==> src/rtl/sub_pkg.sv <==
// Shared definitions for the word-serial borrow subtractor.
// State encoding and the WIDTH/DIGIT legality check used at elaboration.
package sub_pkg;

    typedef enum logic [1:0] {
        ST_IDLE = 2'b00,
        ST_RUN  = 2'b01,
        ST_DONE = 2'b10
    } state_t;

    // WIDTH must be a positive whole multiple of a positive DIGIT
    function automatic bit width_ok(input int width, input int digit);
        return (digit > 0) && (width >= digit) && ((width % digit) == 0);
    endfunction

endpackage

==> src/rtl/seq_borrow_subtractor_bla_slice.sv <==
// Combinational borrow-lookahead slice: d = a - b - i_bin over DIGIT bits.
// Generate g = ~a & b, propagate p = ~(a ^ b); borrow chain br[i+1] = g | p & br.
module bla_slice #(
    parameter int DIGIT = 4
) (
    input  logic [DIGIT-1:0] i_a,
    input  logic [DIGIT-1:0] i_b,
    input  logic             i_bin,
    output logic [DIGIT-1:0] o_d,
    output logic             o_bout
);

    logic [DIGIT-1:0] w_g;
    logic [DIGIT-1:0] w_p;
    logic [DIGIT:0]   w_br;

    // Borrow chain across the slice, seeded with the incoming borrow
    always_comb begin
        w_g     = ~i_a & i_b;
        w_p     = ~(i_a ^ i_b);
        w_br    = '0;
        w_br[0] = i_bin;
        for (int i = 0; i < DIGIT; i++) begin
            w_br[i+1] = w_g[i] | (w_p[i] & w_br[i]);
        end
    end

    assign o_d    = i_a ^ i_b ^ w_br[DIGIT-1:0];
    assign o_bout = w_br[DIGIT];

endmodule

==> src/rtl/seq_borrow_subtractor.sv <==
// Word-serial unsigned subtractor: diff = a - b - bin, one DIGIT-bit slice
// per cycle, LSB slice first, slice borrow registered between cycles.
// Build option: define SUB_SAT_EN to saturate a borrowing result at zero
// (bout still reports the borrow). Port list is the same in both builds.
module seq_borrow_subtractor
    import sub_pkg::*;
#(
    parameter int WIDTH = 16,
    parameter int DIGIT = 4
) (
    input  logic             clk,
    input  logic             rst,
    input  logic             in_valid,
    output logic             in_ready,
    input  logic [WIDTH-1:0] a,
    input  logic [WIDTH-1:0] b,
    input  logic             bin,
    output logic             out_valid,
    input  logic             out_ready,
    output logic [WIDTH-1:0] diff,
    output logic             bout,
    output logic             busy
);

    localparam int NDIG  = WIDTH / DIGIT;
    localparam int CNT_W = (NDIG > 1) ? $clog2(NDIG) : 1;

    if (!width_ok(WIDTH, DIGIT)) begin : g_bad_width
        $error("seq_borrow_subtractor: WIDTH must be a multiple of DIGIT");
    end

    state_t             r_state;
    logic [CNT_W-1:0]   r_cnt;
    logic [WIDTH-1:0]   r_a;
    logic [WIDTH-1:0]   r_b;
    logic               r_borrow;
    logic [WIDTH-1:0]   r_diff;
    logic               r_bout;
    logic               r_out_valid;
    logic               r_busy;

    logic [DIGIT-1:0]   w_a_slice;
    logic [DIGIT-1:0]   w_b_slice;
    logic [DIGIT-1:0]   w_d;
    logic               w_bout;
    logic               w_last;

    // Select the operand slice addressed by the digit counter
    always_comb begin
        w_a_slice = '0;
        w_b_slice = '0;
        for (int i = 0; i < NDIG; i++) begin
            if (r_cnt == CNT_W'(i)) begin
                w_a_slice = r_a[i*DIGIT +: DIGIT];
                w_b_slice = r_b[i*DIGIT +: DIGIT];
            end else begin
                w_a_slice = w_a_slice;
                w_b_slice = w_b_slice;
            end
        end
    end

    assign w_last = (r_cnt == CNT_W'(NDIG - 1));

    bla_slice #(.DIGIT(DIGIT)) u_slice (
        .i_a    (w_a_slice),
        .i_b    (w_b_slice),
        .i_bin  (r_borrow),
        .o_d    (w_d),
        .o_bout (w_bout)
    );

    // Control FSM with counter, operand, borrow and result registers
    always_ff @(posedge clk or posedge rst) begin
        if (rst) begin
            r_state     <= ST_IDLE;
            r_cnt       <= '0;
            r_a         <= '0;
            r_b         <= '0;
            r_borrow    <= 1'b0;
            r_diff      <= '0;
            r_bout      <= 1'b0;
            r_out_valid <= 1'b0;
            r_busy      <= 1'b0;
        end else begin
            case (r_state)
                ST_IDLE: begin
                    if (in_valid) begin
                        r_a      <= a;
                        r_b      <= b;
                        r_borrow <= bin;
                        r_cnt    <= '0;
                        r_busy   <= 1'b1;
                        r_state  <= ST_RUN;
                    end
                end
                ST_RUN: begin
                    for (int i = 0; i < NDIG; i++) begin
                        if (r_cnt == CNT_W'(i)) begin
                            r_diff[i*DIGIT +: DIGIT] <= w_d;
                        end
                    end
                    r_borrow <= w_bout;
                    r_cnt    <= r_cnt + CNT_W'(1);
                    if (w_last) begin
                        r_bout      <= w_bout;
                        r_out_valid <= 1'b1;
                        r_state     <= ST_DONE;
`ifdef SUB_SAT_EN
                        // A final borrow means a negative result: clamp to zero
                        if (w_bout) begin
                            r_diff <= '0;
                        end
`endif
                    end
                end
                ST_DONE: begin
                    if (out_ready) begin
                        r_out_valid <= 1'b0;
                        r_busy      <= 1'b0;
                        r_state     <= ST_IDLE;
                    end
                end
                default: begin
                    r_state     <= ST_IDLE;
                    r_out_valid <= 1'b0;
                    r_busy      <= 1'b0;
                end
            endcase
        end
    end

    assign in_ready  = (r_state == ST_IDLE) & ~rst;
    assign out_valid = r_out_valid;
    assign diff      = r_diff;
    assign bout      = r_bout;
    assign busy      = r_busy;

endmodule

==> config.mk <==
export PLATFORM = ihp-sg13g2
export DESIGN_NAME = seq_borrow_subtractor
export DESIGN_NICKNAME = d
export VERILOG_FILES = /design/src/rtl/sub_pkg.sv /design/src/rtl/seq_borrow_subtractor_bla_slice.sv /design/src/rtl/seq_borrow_subtractor.sv
export SDC_FILE = /design/constraint.sdc
export NUM_CORES = 1
export LEC_CHECK = 0
export BUFFER_PORTS_ARGS = -buffer_cell sg13g2_buf_2
export CORE_ASPECT_RATIO = 0.9
export CORE_UTILIZATION = 59
export DETAILED_ROUTE_END_ITERATION = 7
export HOLD_SLACK_MARGIN = 0.12
export PLACE_DENSITY = 0.88
export SYNTH_ARGS = -nofsm -noshare
export SYNTH_HDL_FRONTEND = slang
export SYNTH_HIERARCHICAL = 1
export SYNTH_SLANG_ARGS = --single-unit
export TNS_END_PERCENT = 30
==> constraint.sdc <==
create_clock -name clk -period 3.4 [get_ports clk]
set_input_delay 0.51 -clock clk [delete_from_list [all_inputs] [get_ports clk]]
set_output_delay 0.51 -clock clk [all_outputs]
set_load 0.02 [all_outputs]
==> ihp-sg13g2_excerpts/config.mk <==
# Excerpt of ihp-sg13g2/config.mk
# A value set with ?= is a default, which the design's own settings replace.
export DONT_USE_CELLS += \
sg13g2_lgcp_1 \
sg13g2_sighold \
sg13g2_slgcp_1 \
sg13g2_dfrbp_2
export IO_PLACER_V ?= Metal2
export IO_PLACER_H ?= Metal3
export MIN_ROUTING_LAYER    ?= Metal2
export MAX_ROUTING_LAYER    ?= Metal5
==> ihp-sg13g2_excerpts/tech.lef <==
# Excerpt of ihp-sg13g2/lef/sg13g2_tech.lef
LAYER Metal1
  TYPE ROUTING ;
  DIRECTION HORIZONTAL ;
  PITCH 0.42 ;
  WIDTH 0.16 ;
END Metal1
LAYER Metal2
  TYPE ROUTING ;
  DIRECTION VERTICAL ;
  PITCH 0.48 ;
  WIDTH 0.20 ;
END Metal2
LAYER Metal3
  TYPE ROUTING ;
  DIRECTION HORIZONTAL ;
  PITCH 0.42 ;
  WIDTH 0.20 ;
END Metal3
LAYER Metal4
  TYPE ROUTING ;
  DIRECTION VERTICAL ;
  PITCH 0.48 ;
  WIDTH 0.20 ;
END Metal4
LAYER Metal5
  TYPE ROUTING ;
  DIRECTION HORIZONTAL ;
  PITCH 0.42 ;
  WIDTH 0.20 ;
END Metal5
# Excerpt of ihp-sg13g2/lef/sg13g2_stdcell.lef
SITE CoreSite
  CLASS CORE ;
  SIZE 0.48 BY 3.78 ;
END CoreSite
==> ihp-sg13g2_excerpts/setRC.tcl <==
# Excerpt of ihp-sg13g2/setRC.tcl
# Resistance in kohm and capacitance in pF, per um of wire. Final timing uses extracted values instead.
set_layer_rc -layer Metal2 -resistance 2.53519E-03 -capacitance 1.69121E-04
set_layer_rc -layer Metal3 -resistance 1.54329E-03 -capacitance 1.82832E-04
set_layer_rc -layer Metal4 -resistance 6.31424E-04 -capacitance 1.66454E-04
set_layer_rc -layer Metal5 -resistance 6.84051E-04 -capacitance 8.57431E-05
set_wire_rc -signal -resistance 2.07259E-03 -capacitance 1.73072E-04
set_wire_rc -clock -resistance 2.48603E-03 -capacitance 1.44812E-04
==> ihp-sg13g2_excerpts/cells.lib <==
/* Parts of the Liberty data used for synthesis and timing (excerpt, values as in the source). It
   holds, for a selection of cell families, the type with the most total area after synthesis. Some
   cells of the worst setup path after layout are included. Some of that path's arcs have their
   delay table, with only the index points near the path's slews and loads. Where several tables fit
   an arc's edges, the slowest sets its delay; tables that set no delay on this path are left out.
   Other cells, attributes and tables are omitted. */
/* ihp-sg13g2/lib/sg13g2_stdcell_typ_1p20V_25C.lib */
library (sg13g2_stdcell_typ_1p20V_25C) {
  delay_model : table_lookup;
  capacitive_load_unit (1,pf);
  leakage_power_unit : "1pW";
  time_unit : "1ns";
  voltage_unit : "1V";
  nom_temperature : 25;
  nom_voltage : 1.2;
  operating_conditions (sg13g2_stdcell_typ_1p20V_25C) {
    process : 1;
    temperature : 25;
    voltage : 1.2;
  }
  lu_table_template (TIMING_DELAY_7x7ds1) {
    variable_1 : input_net_transition;
    variable_2 : total_output_net_capacitance;
  }
  cell (sg13g2_a221oi_1) {
    area : 14.5152;
    pin (Y) {
      direction : "output";
      function : "!((A1*A2)+(B1*B2)+C1)";
      timing () {
        related_pin : "C1";
        timing_sense : negative_unate;
        timing_type : combinational;
        when : "(!A1 * !A2 * B1 * !B2)";
        cell_rise (TIMING_DELAY_7x7ds1) {
          index_1 ("0.0186, 0.0966, 0.174");
          index_2 ("0.001, 0.0234");
          values ( \
            "0.0608354, 0.227885", \
            "0.0892334, 0.26018", \
            "0.109292, 0.292247" \
          );
        }
      }
    }
    pin (A1) {
      direction : "input";
      capacitance : 0.00296655;
    }
    pin (A2) {
      direction : "input";
      capacitance : 0.00300247;
    }
    pin (B1) {
      direction : "input";
      capacitance : 0.00292453;
    }
    pin (B2) {
      direction : "input";
      capacitance : 0.00302059;
    }
    pin (C1) {
      direction : "input";
      capacitance : 0.0028559;
    }
  }
  cell (sg13g2_buf_16) {
    area : 45.36;
    cell_leakage_power : 1385.39;
    pin (X) {
      direction : "output";
      function : "A";
    }
    pin (A) {
      direction : "input";
      capacitance : 0.0170499;
    }
  }
  cell (sg13g2_dfrbpq_1) {
    area : 48.9888;
    cell_leakage_power : 510.516;
    pin (Q) {
      direction : "output";
      function : "IQ";
    }
    pin (CLK) {
      direction : "input";
      capacitance : 0.00276968;
    }
    pin (D) {
      direction : "input";
      capacitance : 0.00141962;
    }
    pin (RESET_B) {
      direction : "input";
      capacitance : 0.00508666;
    }
    ff (IQ,IQN) {
      clear : "RESET_B'";
      clocked_on : "CLK";
      next_state : "D";
    }
  }
  cell (sg13g2_mux2_1) {
    area : 18.144;
    cell_leakage_power : 246.339;
    pin (X) {
      direction : "output";
      function : "(!S*A0)+(S*A1)";
    }
    pin (A0) {
      direction : "input";
      capacitance : 0.00278055;
    }
    pin (A1) {
      direction : "input";
      capacitance : 0.00288461;
    }
    pin (S) {
      direction : "input";
      capacitance : 0.00505031;
    }
  }
  cell (sg13g2_nand2b_1) {
    area : 9.072;
    pin (Y) {
      direction : "output";
      function : "!(!A_N*B)";
      timing () {
        related_pin : "B";
        timing_sense : negative_unate;
        timing_type : combinational;
        cell_rise (TIMING_DELAY_7x7ds1) {
          index_1 ("0.0186, 0.0966");
          index_2 ("0.001, 0.0234");
          values ( \
            "0.0261567, 0.0904872", \
            "0.0523392, 0.133828" \
          );
        }
      }
    }
    pin (A_N) {
      direction : "input";
      capacitance : 0.00224218;
    }
    pin (B) {
      direction : "input";
      capacitance : 0.00302537;
    }
  }
  cell (sg13g2_nor3_1) {
    area : 9.072;
    pin (Y) {
      direction : "output";
      function : "!(A+B+C)";
      timing () {
        related_pin : "A";
        timing_sense : negative_unate;
        timing_type : combinational;
        cell_fall (TIMING_DELAY_7x7ds1) {
          index_1 ("0.0966, 0.174, 0.3294");
          index_2 ("0.001, 0.0234");
          values ( \
            "0.0590057, 0.125673", \
            "0.0774816, 0.161785", \
            "0.102843, 0.216692" \
          );
        }
      }
    }
    pin (A) {
      direction : "input";
      capacitance : 0.00301098;
    }
    pin (B) {
      direction : "input";
      capacitance : 0.00302226;
    }
    pin (C) {
      direction : "input";
      capacitance : 0.00289876;
    }
  }
  cell (sg13g2_o21ai_1) {
    area : 9.072;
    pin (Y) {
      direction : "output";
      function : "!((A1+A2)*B1)";
      timing () {
        related_pin : "B1";
        timing_sense : negative_unate;
        timing_type : combinational;
        when : "(!A1 * A2)";
        cell_rise (TIMING_DELAY_7x7ds1) {
          index_1 ("0.0966, 0.174");
          index_2 ("0.001, 0.0234");
          values ( \
            "0.049992, 0.147256", \
            "0.0625123, 0.18345" \
          );
        }
      }
    }
    pin (A1) {
      direction : "input";
      capacitance : 0.00337155;
    }
    pin (A2) {
      direction : "input";
      capacitance : 0.0033406;
    }
    pin (B1) {
      direction : "input";
      capacitance : 0.00320963;
    }
  }
}
Use of the excerpt's cells after synthesis:

Cells by type
* dfrbpq_1: number 56, area 2743.4 µm²
* mux2_1: number 47, area 852.8 µm²
* buf_16: number 2, area 90.7 µm²
* nand2b_1: number 6, area 54.4 µm²
* o21ai_1: number 5, area 45.4 µm²
* nor3_1: number 2, area 18.1 µm²
* a221oi_1: number 1, area 14.5 µm²
* other types (25): number 61, area 910.8 µm²
* total: number 180, area 4730.1 µm²

Worst setup path after layout, arc by arc:

With extracted wires. A load is pins plus wire; the timer also models wire resistance, so a delay can differ from the table's value at that load.

* path kind: flip-flop to flip-flop
* launch clock arrival: 0.2362 ns

Arc by arc
* dfrbpq_1: pins CLK -> Q, transitions rise -> rise, input wire delay 0.0000 ns, input slew 0.0482 ns, fanout 8, load 0.0355 pF, arc delay 0.2695 ns, arrival at the output 0.5057 ns
* buf_1: pins A -> X, transitions rise -> rise, input wire delay 0.0002 ns, input slew 0.1492 ns, fanout 8, load 0.0898 pF, arc delay 0.3478 ns, arrival at the output 0.8537 ns
* mux4_1: pins S0 -> X, transitions rise -> fall, input wire delay 0.0021 ns, input slew 0.3682 ns, fanout 3, load 0.0138 pF, arc delay 0.3496 ns, arrival at the output 1.2054 ns
* nand2b_1: pins B -> Y, transitions fall -> rise, input wire delay 0.0001 ns, input slew 0.0769 ns, fanout 2, load 0.0074 pF, arc delay 0.0679 ns, arrival at the output 1.2734 ns
* nand4_1: pins D -> Y, transitions rise -> fall, input wire delay 0.0000 ns, input slew 0.0532 ns, fanout 2, load 0.0086 pF, arc delay 0.1556 ns, arrival at the output 1.4291 ns
* o21ai_1: pins B1 -> Y, transitions fall -> rise, input wire delay 0.0000 ns, input slew 0.1287 ns, fanout 4, load 0.0198 pF, arc delay 0.1448 ns, arrival at the output 1.5739 ns
* a21oi_1: pins A2 -> Y, transitions rise -> fall, input wire delay 0.0002 ns, input slew 0.2237 ns, fanout 1, load 0.0044 pF, arc delay 0.1186 ns, arrival at the output 1.6927 ns
* o21ai_1: pins A1 -> Y, transitions fall -> rise, input wire delay 0.0000 ns, input slew 0.0688 ns, fanout 2, load 0.0085 pF, arc delay 0.1382 ns, arrival at the output 1.8310 ns
* nor3_1: pins A -> Y, transitions rise -> fall, input wire delay 0.0001 ns, input slew 0.1186 ns, fanout 1, load 0.0034 pF, arc delay 0.0720 ns, arrival at the output 1.9030 ns
* a221oi_1: pins C1 -> Y, transitions fall -> rise, input wire delay 0.0000 ns, input slew 0.0451 ns, fanout 1, load 0.0019 pF, arc delay 0.0770 ns, arrival at the output 1.9800 ns

* data arrival time: 1.9801 ns
* data required time: 3.5018 ns
* setup slack: 1.5218 ns

==> flow_summary.ini <==
[routing]
metal4RoutedLength_um = 74
drc_errors = 0
vias = 1484
metal2_length_um = 3810
first_pass_iters = 4
totalWireLength_um = 7020
drt-wirelength-per-cell_um = 28.1
drtAntennaViolNets = 0
wl_metal3_um = 3140
drt_iter0_markers = 47
post_drt_via_cell_ratio = 5.94
top_layer = Metal4

[floorplan]
die-area_um2 = 15500
chipWidth_um = 129
core_um2 = 7820
initial_core_util_pct = 60.5
io-pin-count = 57
die_h_um = 120
tap_cells = 0
rows = 22

[sta]
hold_violations = 0
finalSetupTns_ns = 0
slew_violations = 0
holdWs_ns = 0.296
fmax_ghz = 0.532
max-slew-margin-rel_pct = 85.3
skew_ns = 0.00452
min_period_over_period_pct = 55.2
fin_crit_ns = 1.88
rsz0062_at_grt = false
worst_slew_pin_slew_ns = 0.368
setup_violations = 0
drv_fanout = 0

[worst_hold_path]
min_path_type = register to register

[worst_setup_path]
criticalPathCategory = register to register
cp.required_ns = 3.50
cp.arrival_ns = 1.98
cp-start-kind = register
critPathCaptureType = register
crit_fanout = 8

[cts]
cts_tree = done
cts_resized = 0
cts_made_buffers = 9
cts.path.max_buffers = 2
cts_num_sinks = 56
clkSlewWorstSetupHoldPaths_ns = 0.05
holdBufCountCts = 0
clk_latency_ns = 0.24
post_cts.repair.setup_buffers = 0
ctsHtreeMaxLevel = 3
cts-root-buf = buf_4

[logic_synthesis]
synthesis.instances = 180
ys_warn_count = 4
synth-compound-area-share_pct = 2.57
synth_area_um2 = 4730
ys.flop_type = dfrbpq_1
synth_cell_types = 32
synth_xor_area_share_pct = 2.15
yosysSeqAreaShare_pct = 58.0
synth.avg_cell_area_um2 = 26.3
synth_simple_gate_area_share_pct = 5.98
synth_nets = 217
synth_comb_area_leader = multiplexers
synthMuxAreaShare_pct = 25.7
ys_ff_latch = 56

[layout]
final_core_util_pct = 67.2
fillers = 340
fin_area_um2 = 5260
multiInputGateArea_um2 = 1720
regArea_um2 = 2740
diodes = 0
drive_gt1_share_pct = 29.2
area_growth_syn_to_layout_pct = 11.2
mostFrequentLayoutCells = dfrbpq_1 (56), buf_2 (56), mux2_1 (47)
nNetsFinal = 289

[place]
dpl.hpwl_um = 5740
place_congestion = 0.512
port_buffers = 56
placed_cell_area_um2 = 5130

[global_route]
grt_max_degree = 9
gr-usage-all-layers_pct = 6.62
grt_pass1_vias = 1676
overflow = 0
grt_pass1_wl_um = 11100
grt_antenna_before_repair = 0

[outcome]
status = finished, final reports clean

[job]
maxCapViolations = 0
-- state kept, by name (all words and copies together) (netlist names) --
| signal | flops |
|---|---|
| r_b | 16 |
| diff | 16 |
| r_borrow | 1 |
| r_cnt | 2 |
| busy | 1 |
| r_state | 2 |
| out_valid | 1 |
| r_a | 16 |
| bout | 1 |
-- cell usage after synthesis (2+ instances only) --
cell      number  share of area, %
buf_8          3               1.5
mux2_2         3               1.3
mux2_1        47                18
dfrbpq_1      56                58
buf_4          2              0.61
nor3_1         2              0.38
a21oi_1        4              0.77
buf_16         2               1.9
nand2_1        3              0.46
nand2b_1       6               1.2
mux4_1         8               6.4
buf_2          3              0.58
nor2b_1        2              0.38
nand3_1        4              0.77
xnor2_1        6               1.8
inv_1          7              0.81
a21o_1         2              0.54
o21ai_1        5              0.96
nor2_1         2              0.31
-- worst max-delay path: stages (launching register included) --
cell and delay (ns):
dfrbpq_1 0.27, buf_1 0.35, mux4_1 0.35, nand2b_1 0.07, nand4_1 0.16, o21ai_1 0.14
a21oi_1 0.12, o21ai_1 0.14, nor3_1 0.07, a221oi_1 0.08
-- worst paths after layout --
path	slack (ns)	end	from	cells after the start
setup / recovery	1.52	r_borrow	r_cnt[0]	9
hold / removal	0.30	busy	busy	2
setup reg to reg	1.52	r_borrow	r_cnt[0]	9
hold reg to reg	0.30	busy	busy	2
max in group asynchronous	2.04	r_a[9]	rst	5
min in group asynchronous	0.62	diff[4]	rst	2
-- cells by family (layout without fill, tap and decap cells) --
logic type	after synthesis	in the layout
buffers and inverters	18	88
multiplexers	58	58
AND/OR/NAND/NOR	29	29
AO/OA/AOI/OAI	12	12
XOR/XNOR	7	7
flip-flops	56	56
-- per-stage QoR --
step / instances / setup WS, ns
2_1_floorplan: 180 / 1.70
3_3_place_gp: 241 / 1.60
3_5_place_dp: 241 / 1.53
4_1_cts: 250 / 1.51
5_1_grt: 250 / 1.34
6_report: 250 / 1.52
-- layout make-up --
type,instances,area share (%)
clock buffer,9,2.48
timing repair buffer,72,11.9
multi-input combinational,106,32.8
sequential,56,52.2
inverter,7,0.724
-- per-layer routing --
layer | up-vias | GRT usage, %
Metal1 | 831 | -
Metal5 | - | 0
Metal2 | 634 | 16.8
Metal4 | 0 | 0.0304
Metal3 | 19 | 10.4
Power is left out: the tool's default activity adds up to more than one toggle a clock period on the data nets, which glitch-free logic cannot reach.
